### src/rtl/icache_direct_pkg.sv
// Shared cache types: word type, fetch-address overlay, frame layout and icache FSM states.
// The struct widths here match the default 16-frame geometry.
package icache_direct_pkg;

    typedef logic [31:0] word_t;

    localparam int ICACHE_NFRAMES = 16;
    localparam int ICACHE_IDXW    = $clog2(ICACHE_NFRAMES);
    localparam int ICACHE_TAGW    = 30 - ICACHE_IDXW;

    typedef struct packed {
        logic [ICACHE_TAGW-1:0] tag;
        logic [ICACHE_IDXW-1:0] idx;
        logic [1:0]             bytoff;
    } icachef_t;

    typedef struct packed {
        logic                   valid;
        logic [ICACHE_TAGW-1:0] tag;
        word_t                  data;
    } icache_frame_t;

    typedef enum logic {
        IDLE,
        FETCH
    } icache_state_t;

endpackage

### src/rtl/icache_direct.sv
// Direct-mapped, read-only instruction cache: combinational hit path, one-word fill on miss.
// The frame array and the IDLE/FETCH controller live together in this module.
module icache_direct
    import icache_direct_pkg::*;
#(
    parameter int NFRAMES = ICACHE_NFRAMES
) (
    input  logic  CLK,
    input  logic  RST,
    input  logic  imemREN,
    input  word_t imemaddr,
    output word_t imemload,
    output logic  ihit,
    output logic  iREN,
    output word_t iaddr,
    input  word_t iload,
    input  logic  iwait
);

    localparam int IDXW = $clog2(NFRAMES);
    localparam int TAGW = 30 - IDXW;

    // Local copies of the package overlays, sized for this instance's NFRAMES.
    typedef struct packed {
        logic [TAGW-1:0] tag;
        logic [IDXW-1:0] idx;
        logic [1:0]      bytoff;
    } addr_t;

    typedef struct packed {
        logic            valid;
        logic [TAGW-1:0] tag;
        word_t           data;
    } frame_t;

    frame_t        frames [NFRAMES];
    icache_state_t state, next_state;
    addr_t         req, miss;
    frame_t        cur;
    logic          hit, fill;

    assign req = addr_t'(imemaddr);
    assign cur = frames[req.idx];
    assign hit = imemREN && cur.valid && (cur.tag == req.tag);

    logic unused_bytoff;
    assign unused_bytoff = &{1'b0, req.bytoff};

    always_ff @(posedge CLK or posedge RST) begin
        if (RST) begin
            state <= IDLE;
            miss  <= '0;
        end else begin
            state <= next_state;
            if (state == IDLE && imemREN && !hit)
                miss <= addr_t'({imemaddr[31:2], 2'b00});
        end
    end

    // Fill always targets the latched miss address, never the live fetch address.
    always_ff @(posedge CLK or posedge RST) begin
        if (RST) begin
            for (int i = 0; i < NFRAMES; i++)
                frames[i].valid <= 1'b0;
        end else if (fill) begin
            frames[miss.idx] <= '{valid: 1'b1, tag: miss.tag, data: iload};
        end
    end

    always_comb begin
        next_state = state;
        ihit       = 1'b0;
        imemload   = '0;
        iREN       = 1'b0;
        iaddr      = '0;
        fill       = 1'b0;
        unique case (state)
            IDLE: begin
                if (hit) begin
                    ihit     = 1'b1;
                    imemload = cur.data;
                end else if (imemREN) begin
                    next_state = FETCH;
                end
            end
            FETCH: begin
                iREN  = 1'b1;
                iaddr = word_t'(miss);
                if (!iwait) begin
                    fill       = 1'b1;
                    next_state = IDLE;
                end
            end
            default: next_state = IDLE;
        endcase
    end

endmodule

### config.mk
export PLATFORM = asap7
export DESIGN_NAME = icache_direct
export DESIGN_NICKNAME = d
export VERILOG_FILES = /design/src/rtl/icache_direct_pkg.sv /design/src/rtl/icache_direct.sv
export SDC_FILE = /design/constraint.sdc
export NUM_CORES = 1
export LEC_CHECK = 0
export BUFFER_PORTS_ARGS = -buffer_cell BUFx2_ASAP7_75t_R
export CELL_PAD_IN_SITES_DETAIL_PLACEMENT = 1
export CELL_PAD_IN_SITES_GLOBAL_PLACEMENT = 1
export CORE_ASPECT_RATIO = 1.2
export CORE_MARGIN = 1
export CORE_UTILIZATION = 40
export CORNER = BC
export CTS_BUF_LIST = BUFx4_ASAP7_75t_R BUFx8_ASAP7_75t_R
export CTS_CLUSTER_SIZE = 30
export DETAILED_ROUTE_END_ITERATION = 7
export PLACE_DENSITY = 0.78
export SLEW_MARGIN = 20
export SYNTH_ARGS = -nofsm -noshare
export SYNTH_HDL_FRONTEND = slang
export SYNTH_SLANG_ARGS = --single-unit
export TNS_END_PERCENT = 1
### constraint.sdc
# times in ps, capacitances in fF
create_clock -name CLK -period 370 [get_ports CLK]
set_input_delay 18.5 -clock CLK [delete_from_list [all_inputs] [get_ports CLK]]
set_output_delay 18.5 -clock CLK [all_outputs]
set_load 0.5 [all_outputs]
Word level (Yosys, flattened, before mapping)
Cells that the tools add are included.
Word-level totals
  bits in registers: 975
  bits of input ports: 68
  output and inout port bits: 66
  word-level logic and storage cells: 84
Cells by class
  $lt $le $gt $ge: 3
  equality and inequality tests: 1
  muxes and demuxes: 18
  bitwise logic cells: 4
  reduce and logical (&&, ||, !) cells: 7
Operator list (number)
  $bwmux W944: 1
  $bmux W59 S4: 1
  $demux W59 S4: 1
  $mux W59: 3
  $mux W32: 3
  $eq A26 B26 Y1: 1
  $ge A5 B5 Y1 const B: 2
  $not A4 Y5: 2
  $mux W1: 8
  $logic_and A1 B1 Y1: 5
  $lt A5 B1 Y1 const B: 1
  $not A1 Y1: 2
  $pmux W1 S2: 1
  $reduce_and A2 Y1: 1
  $logic_not A1 Y1: 1

Depth between registers and ports, before layout
Gate-level depths: netlist of run 1.
  word-level depth: 8
  gate-level depth with buffers: 14
  depth with buffers taken out: 9

Worst setup path after synthesis of run 1
No wires, ideal clock.
  path kind: in2out
  start: in imemaddr[2]
  end: out imemload[10]
  arrival: 290.2 ps
  data required time: 351.5 ps
  slack: 61.3 ps
  stages on the path: 13
  buffers on the path: 4
  cell sequence: BUFx6f > BUFx3 > BUFx3 > NAND2x1 > OA211x2 > OA33x2 > NAND2x1 > OA22x2 > AND5x1 > AND5x1 > AND5x2 > BUFx3 > OA21x2
On the way
  word-level cells in the longest chain between the ends: 8
  elaborated cells on any way between the ends: 9
  those cells by class: eq/ne (1); mux (5); bitwise (1); reduce/logical (2)
RTL lines
  start: declaration: line icache_direct.sv:11  | input word_t imemaddr,
  $not A4 Y5 (implied by the code) (*): line icache_direct.sv:43  | assign cur = frames[req.idx];
  $bmux W59 S4 (*): line icache_direct.sv:43
  $mux W59 (implied by the code) (*) (2 in series): line icache_direct.sv:43
  $eq A26 B26 Y1 / $logic_and A1 B1 Y1 (equally long branches): line icache_direct.sv:44  | assign hit = imemREN && cur.valid && (cur.tag == req.tag);
  $logic_and A1 B1 Y1: line icache_direct.sv:44
  $mux W32 (*): line icache_direct.sv:79  | if (hit) begin
  $mux W32 (*): line icache_direct.sv:77  | unique case (state)
  end: declaration: line icache_direct.sv:12  | output word_t imemload,
Every way passes the cells marked *; elsewhere a longest branch is shown, timed or not. The select of a mux whose other input is x is not followed.

Final worst setup path of run 1
  start: in imemaddr[2]
  end: out imemload[28]
The elaborated chain is that of the path after synthesis.

==> impl_results.md, run 1 <==
* Share of cells above drive strength 1 at 35.7%
* Worst setup margin at -44.7 ps
* Die span in y at between 40 and 50 µm
* CTS buffer count at 113
* Max-cap violations at 0
* Sequential share of power at 48.6%
* Initial Util at 40.2%
* Largest fanout on the critical path at 20
* Slowest stage delay, CP at 43 ps
* Die area at 0.00190 mm²
* Worst reg-to-reg path cell count at 13
* Synth top area cells: DFFHQNx1, AO21x1, NAND2x1, OA21x2, OA211x2
* Critical path launch point type: input pin
* Crit path cell chain: BUFx8 -> INVx4 -> BUFx6f -> BUFx3 -> NAND2x1 -> AO33x2 -> OR3x1 -> AND3x1 -> NOR3x1 -> AND5x1 -> AND5x2 -> BUFx3 -> OA21x2 -> BUFx2
* Synthesis-to-layout area growth at 8.83%
* Power Internal at 12.4 mW
* Clock sinks at 975
* DRC at 0
* M2 wire length at 7.03 mm
* Pins Over Slew Limit at 0
* Clock buffer depth at 3
* Global-route usage over all layers at 11.4%
* PD cells at roughly 23000 mW/mm²
* Endpoint, Worst Hold: miss[3]
* GP Congestion at 0.573
* Core Rows at around 170
* Final wirelength at roughly 19 mm
* First drt pass iteration count at 4
* Detail Route Antenna Nets at 0
* Port bufs at 129
* Endpoints failing setup at 33
* Count of state elements after synthesis at 975
* Post-Syn Area at 691 µm²
* Total power at 17.4 mW
* Worst Hold Depth at 6
* Crit path kind: input pin to output pin
* Dominant synthesized flop cell: DFFHQNx1
* Clock root buffer: BUFx8
* CTS tree: done
* Critical path required time at 352 ps
* Min-delay worst type: input pin to flop
* Pre-CTS WS at -26.4 ps
* Core area at 0.00172 mm²
* Overflow after GRT at 0
* Netlist cell types at 39
* Switching share of power at between 20% and 30%
* Top-area cell type share of the netlist area at 39.2%
* Clock power frac at 19.8%
* DR WL M4 at about 1.8 mm
* P_sw at around 5 mW
* Vias per cell at 8.11
* Most used cell, CP: BUFx3
* WL M3 at between 9 and 10 mm
* Final min period at 415 ps
* Hpwl dp at ~12 mm
* CTS clk-pin slew, worst paths at 12 ps
* FFs w/ async S/R, synth at under 10%
* DRT iter0 DRCs at 1147
* Die width at 39.9 µm
* CP max-delay cell: AND5x2
* Status: complete, but fails checks
* Worst reg2reg setup slack at 19 ps
* Failing checks: negative setup slack
* Final Skew at 7.75 ps
* Vias at 51.3k
* Peak VDD IR at 0.00854 V
* Slew @ Worst Pin at 211 ps
* Achievable Freq at roughly 2400 MHz
* Synth Area per Inst at 0.125 µm²
* Register area share after synthesis at 41.7%
* First-pass GRT wire length at ~27 mm
* Largest area contributor in the netlist: DFFHQNx1
* Part of the cycle the worst path needs at 112%
* Hold WS at around 9.6 ps
* Routed length per instance at 2.93 µm
* FF-to-FF End: miss[16]
* Worst-Skew Late Latency at between 80 and 90 ps
* Final Hold Viols at 0
* Mapped Cells at 5530
* Hold Startpoint: imemaddr[3]
* CP arrival at 396 ps
* Top Ports at 134
* Combinational Power Share at 31.6%
* Worst R2R Start: frames[882]
* Largest net degree at the start of global routing at 112
* ANT cells at 0
* NumNets Final at 5885
* Pleak at 475 nW
* Vias in the first global route at 47.5k
* RSZ-0062 raised after global routing: true
* CP Capture Type: output pin
* YS warnings at 17
* Slew HR at approximately a third
* H-tree levels at 3
[power by group through the flow]
stage | clock [mW] | combinational [mW] | sequential, mW
CTS | 3.45 | 5.48 | 8.47
detailed placement | 0 | 5.25 | 8.60
global placement | 0 | 5.18 | 8.58
floorplan | 0 | 4.78 | 8.48
finish | 3.44 | 5.51 | 8.47
global route | 3.59 | 5.76 | 8.56
[synth_stat cells (52+ instances only)]
master    number
NAND2x1      676
OAI21x1       68
DFFHQNx1     928
OR4x1         52
OA21x2       460
AND2x2       339
AO21x1       743
INVx1        440
NOR2x1       419
BUFx2        471
OA211x2      391
OR3x1        214
[cells by family (layout without fill, tap and decap cells)]
| kind of cell | Yosys count | after routing | synth area share (%) |
|---|---|---|---|
| and+or+nand+nor | 1826 | 1826 | 23.6 |
| AOI/OAI and AO/OA | 1768 | 1768 | 26.2 |
| DFF | 975 | 975 | 41.7 |
| buffers and inverters | 950 | 1274 | 8.33 |
| xor gates and xnor gates | 9 | 9 | 0.209 |
| other | 2 | 49 | 0.0127 |
[area by class of cell]
type,instances,area (µm²)
clock inverters,21,2.00
clock buffers,178,28.1
inverters,442,19.4
repair buffers,633,53.8
flip-flops and latches,975,288
multi-input cells,3603,346
fillers,10694,967
tie cells,49,2.14
well taps,421,12.3
[timing repair]
action / in CTS / in global routing
endpoints found under the hold margin: 577 / 0
hold buffers: 279 / 0
setup endpoints to repair: 33 / 33
resized for setup: 10 / 0
setup buffers: 12 / 0
gates cloned: 2 / 0
pin swaps: 9 / 1
[metal layers]
| layer | share of wire (%) | vias up | track usage [%] |
|---|---|---|---|
| M1 | - | 19023 | - |
| M2 | 38 | 29129 | 26.7 |
| M3 | 50 | 2858 | 24.3 |
| M4 | 9.9 | 256 | 2.03 |
| M5 | 1.9 | 2 | 1.83 |
| M6 | 0.016 | 0 | 0 |
| M7 | 0 | - | 0 |
[cells in the final DEF (no fill, tap or decap), types with 11 or more instances in the layout]
cell / instances
AND2x2: 339
OA21x2: 460
BUFx8: 138
BUFx2: 402
OR4x1: 52
AO21x1: 743
INVx2: 15
BUFx3: 157
OR3x1: 212
INVx1: 438
NOR2x1: 410
DFFHQNx1: 928
NAND2x1: 675
OAI21x1: 68
DFFASRHQNx1: 47
AO22x1: 20
OA211x2: 391
OA33x2: 13
OR2x2: 28
BUFx4: 42
NOR3x1: 11
AOI22x1: 38
TIEHIx1: 47
BUFx6f: 69
AND3x1: 49
[registers in the layout, indices dropped and copies added, names as in the netlist]
| name | count |
|---|---|
| state | 1 |
| miss | 30 |
| frames | 944 |
[per-stage QoR]
step                TNS, ps  utilization, %  std cells  cell area, µm²
finish                -1367            43.7       6322             752
CTS                   -1603            43.7       6322             752
global route          -1816            43.7       6322             752
global placement      -1137            40.7       5830             700
floorplan                 0               -       5577             693
detailed placement    -1316            40.7       5830             700
[how the worst max path moves through the flow]
stage                 from            to  slack (ps)
2_1_floorplan  imemaddr[2]  imemload[10]          61
6_report       imemaddr[2]  imemload[28]         -45
3_3_place_gp   imemaddr[2]  imemload[26]         -24
4_1_cts        frames[510]  imemload[26]         -52
3_5_place_dp   imemaddr[2]  imemload[26]         -26
5_1_grt        frames[510]  imemload[26]         -60
[critical path: cells and delay by family]
kind	cells	cell delay (ps)
AND/OR/NAND/NOR	6	133
AO/OA/AOI/OAI	2	51
buffers and inverters	6	136
No activity file was read; power rests on OpenSTA's default activity.
==> run 2: changes to the inputs <==
Settings changed: CORE_MARGIN 1 to 1.2, SKIP_LAST_GASP set to 1.
==> impl_results.md, run 2 (same netlist as run 1, synthesis figures left out) <==
* CTS clk-pin slew, worst paths at 11 ps
* Worst reg-to-reg path cell count at 9
* Most common cell after layout, fill and taps aside: DFFHQNx1
* CP Buf/Inv Count at 2
* Hpwl dp at 11.8 mm
* CTS buffer count at 112
* Worst Hold Depth at 5
* First drt pass iteration count at 5
* Peak VDD IR at 0.00978 V
* Achievable Freq at 2450 MHz
* Final Hold Viols at 0
* Largest fanout on the critical path at 23
* ANT cells at 0
* Core area at 0.00172 mm²
* Worst setup margin at -38.1 ps
* Final Util at between 40 and 50%
* Max FFs per register at approximately 940
* Port bufs at 129
* Part of the cycle the worst path needs at 110%
* Design area at 749 µm²
* Max-cap violations at 0
* Initial Util at 40.3%
* Status: complete, but fails checks
* Vias at ~51k
* Crit path kind: flop to output pin
* Endpoints failing setup at 33
* Most flops, register: frames
* RSZ-0062 raised after global routing: true
* Worst-Skew Late Latency at between 70 and 80 ps
* Pins Over Slew Limit at 0
* DRC at 0
* DRT iter0 DRCs at 1090
* Slew @ Worst Pin at 278 ps
* Placed cell count at 5833
* Core Rows at between 150 and 200
* Final Skew at 7.21 ps
* Critical path required time at ~350 ps
* Hold WS at 9.96 ps
* H-tree levels at 3
* Final wirelength at about 19 mm
* CP arrival at 390 ps
* CP Capture Type: output pin
* GP Congestion at ~0.58
* Slew HR at about an eighth
* CP top delay family: compound AO/OA/AOI/OAI gates
* Most used cell, CP: AND4x1
* Top Ports at 134
* Slowest stage delay, CP at 43 ps
* Die area at 0.00193 mm²
* Cell Count, Final, Fillers Out at 6280
* CP Depth at 11
* Die span in y at 47.9 µm
* Clock sinks at 975
* Pleak at between 400 and 500 nW
* Die width at 40.3 µm
* Failing checks: negative setup slack
* Clock buffer depth at 3
* CTS tree: done
* PD cells at approximately 23000 mW/mm²
* Critical path launch point type: flop
* Top Registers: frames (944), miss (30), state (1)
* Largest net degree at the start of global routing at 109
* Vias per cell at 8.17
* Setup TNS at -1125 ps
* Area after DPL at around 700 µm²
* Min-delay worst type: input pin to flop
* Final min period at 408 ps
* Detail Route Antenna Nets at 0
* First-pass GRT wire length at around 28 mm
* NumNets Final at 5844
* CP max-delay cell: DFFHQNx1
* Overflow after GRT at 0
* Routed length per instance at 3.00 µm
* Crit path cell chain: NAND2x1 -> OA211x2 -> OA33x2 -> AO33x2 -> AOI221x1 -> AND4x1 -> AND4x1 -> AND5x2 -> BUFx12f -> OA21x2 -> BUFx2
* Pre-CTS WS at roughly 1.1 ps
* Global-route usage over all layers at 11.3%
* Synthesis-to-layout area growth at 8.42%
* Most frequent cells in the layout: DFFHQNx1, AO21x1, NAND2x1
* Vias in the first global route at 46.9k
* Share of cells above drive strength 1 at a little over a third
* Clock root buffer: BUFx8
* Total power at between 15 and 20 mW
[run 2: final timing paths]
check | slack, ps | from | end
hold / removal | 10 | iload[0] | frames[59]
max in group asynchronous | 271 | RST | frames[176]
hold reg to reg | 37 | frames[825] | frames[825]
min in group asynchronous | 13 | RST | miss[22]
setup reg to reg | 22 | state | miss[18]
setup / recovery | -38 | frames[38] | imemload[19]
[run 2: routing by layer]
metal	routed length, µm	part of all wire (%)	track usage [%]
M7	0	0	0
M6	0	0	0
M5	318	1.7	1.64
M4	1970	10	2.09
M3	9440	50	24.0
M2	7100	38	27.0
[run 2: worst register-to-register path, stage delays in order (launching register included)]
cell and delay, ps:
DFFASRHQNx1 62, BUFx3 48, NAND2x2 84, BUFx3 50
NOR2x1 18, BUFx2 19, OAI21x1 6, BUFx2 15
AND3x1 17, BUFx2 14
[run 2: final cells by class]
type / count / area (µm²)
clock buffer: 179 / 28.1
tap: 421 / 12.3
tie: 49 / 2.14
clock inverter: 18 / 1.47
inverter: 442 / 19.4
multi-input combinational: 3603 / 346
timing repair buffer: 593 / 51.6
sequential: 975 / 288
fill: 10629 / 968
[run 2: repair_timing]
action	4_1_cts	5_1_grt
hold endpoints to repair	567	0
hold buffers	243	0
setup buffers	4	2
pin swaps	2	1
gates resized for setup	2	0
setup endpoints to repair	33	33
[run 2: power breakdown]
group          internal (mW)  total (mW)  switching, mW
clock                   1.94        3.40           1.47
combinational           3.18        5.48           2.30
sequential              7.30        8.47           1.17
==> run 3: changes to the inputs <==
Settings changed: CORE_ASPECT_RATIO 1.2 to not set.
==> impl_results.md, run 3 (same netlist as run 1, synthesis figures left out) <==
* CTS tree: done
* Achievable Freq at 2390 MHz
* Design area at 751 µm²
* Overflow after GRT at 0
* Critical path launch point type: flop
* Endpoints failing setup at 33
* Most flops, register: frames
* Final min period at 418 ps
* Share of cells above drive strength 1 at 35.5%
* Part of the cycle the worst path needs at 113%
* Clock buffer depth at 3
* Pins Over Slew Limit at 0
* Routed length per instance at around 3.0 µm
* Die area at 0.00193 mm²
* Setup TNS at -1346 ps
* Min-delay worst type: input pin to flop
* Vias in the first global route at 47.3k
* CP Capture Type: output pin
* Clock sinks at 975
* Crit path cell chain: AND2x2 -> AO21x1 -> AO221x1 -> OA33x2 -> AOI22x1 -> AND5x1 -> AND5x1 -> AND5x2 -> BUFx6f -> BUFx6f -> OA21x2 -> BUFx2
* Slowest stage delay, CP at 38 ps
* Critical path required time at 352 ps
* Global-route usage over all layers at a little under an eighth
* H-tree levels at 3
* PD cells at 23100 mW/mm²
* Total power at 17.4 mW
* First-pass GRT wire length at 27.6 mm
* Die span in y at between 40 and 50 µm
* Slew HR at 35.5%
* First drt pass iteration count at 4
* Most frequent cells in the layout: DFFHQNx1, AO21x1, NAND2x1
* Status: complete, but fails checks
* Area after DPL at approximately 700 µm²
* Pre-CTS WS at -14.4 ps
* Most common cell after layout, fill and taps aside: DFFHQNx1
* Pleak at 478 nW
* DRT iter0 DRCs at between 1k and 1.5k
* Top Registers: frames (944), miss (30), state (1)
* CTS buffer count at about 110
* Largest net degree at the start of global routing at 122
* Peak VDD IR at 0.00673 V
* Largest fanout on the critical path at 10
* Synthesis-to-layout area growth at 8.67%
* CTS clk-pin slew, worst paths at 12 ps
* Final Hold Viols at 0
* Final wirelength at 18.9 mm
* Max-cap violations at 0
* Core Rows at 153
* Slew @ Worst Pin at 206 ps
* Final Skew at 10.4 ps
* Core area at 0.00172 mm²
* Worst setup margin at -48.2 ps
* RSZ-0062 raised after global routing: true
* ANT cells at 0
* CP max-delay cell: DFFHQNx1
* Crit path kind: flop to output pin
* Worst-Skew Late Latency at between 80 and 90 ps
* Die width at 44.0 µm
* Hpwl dp at 12.0 mm
* Vias per cell at approximately 8
* Detail Route Antenna Nets at 0
* CP arrival at 400 ps
* GP Congestion at 0.596
* Vias at 51.5k
* Max FFs per register at about 940
* Initial Util at just over 40%
* Top Ports at 134
* Port bufs at 129
* DRC at 0
* NumNets Final at 5869
* Hold WS at 7.53 ps
* Clock root buffer: BUFx8
* Failing checks: negative setup slack
run 3: area by class of cell:
type	count	area [µm²]
fill	10654	964
clock buffer	175	27.9
sequential	975	288
tap	383	11.2
multi-input combinational	3603	346
inverter	442	19.4
timing repair buffer	621	54.4
clock inverter	20	1.57
tie	49	2.14
run 3: path summary, 6_finish.rpt:
kind	endpoint	start	slack, ps	cells past startpoint
min in group asynchronous	state	RST	15	4
max reg2reg	miss[9]	state	22	9
max in group asynchronous	frames[707]	RST	263	5
min	frames[65]	iload[6]	8	5
min reg2reg	frames[943]	frames[943]	37	1
max	imemload[14]	frames[878]	-48	12
run 3: critical path, delay by kind of cell, from the launching register on:
kind	cells	cell delay (ps)
DFF	1	38
and+or+nand+nor	4	115
buffers and inverters	3	49
AOI/OAI and AO/OA	5	104
run 3: metal layers:
layer | vias up | wire length (µm) | track usage (%)
M4 | 359 | 1780 | 1.82
M7 | - | 0 | 0
M3 | 2903 | 9530 | 24.5
M5 | 0 | 498 | 1.95
M1 | 18991 | - | -
M2 | 29261 | 7060 | 26.3
M6 | 0 | 0 | 0
run 3: what timing repair did:
item / in CTS / in global routing
hold endpoints to repair: 567 / 0
setup buffers: 2 / 0
resized for setup: 8 / 0
gates cloned: 2 / 0
pin swaps: 5 / 1
setup endpoints to repair: 33 / 33
hold buffers: 265 / 0
run 3: power breakdown:
group	leakage (nW)	internal [mW]	switching (mW)
Sequential	144	7.30	1.18
Combinational	309	3.17	2.30
Clock	24.7	1.93	1.48
run 3: stage by stage:
stage / utilization, % / cells
3_5_place_dp: 40.9 / 5802
6_report: 43.8 / 6268
4_1_cts: 43.7 / 6266
3_3_place_gp: 40.9 / 5802
5_1_grt: 43.8 / 6268
2_1_floorplan: - / 5577
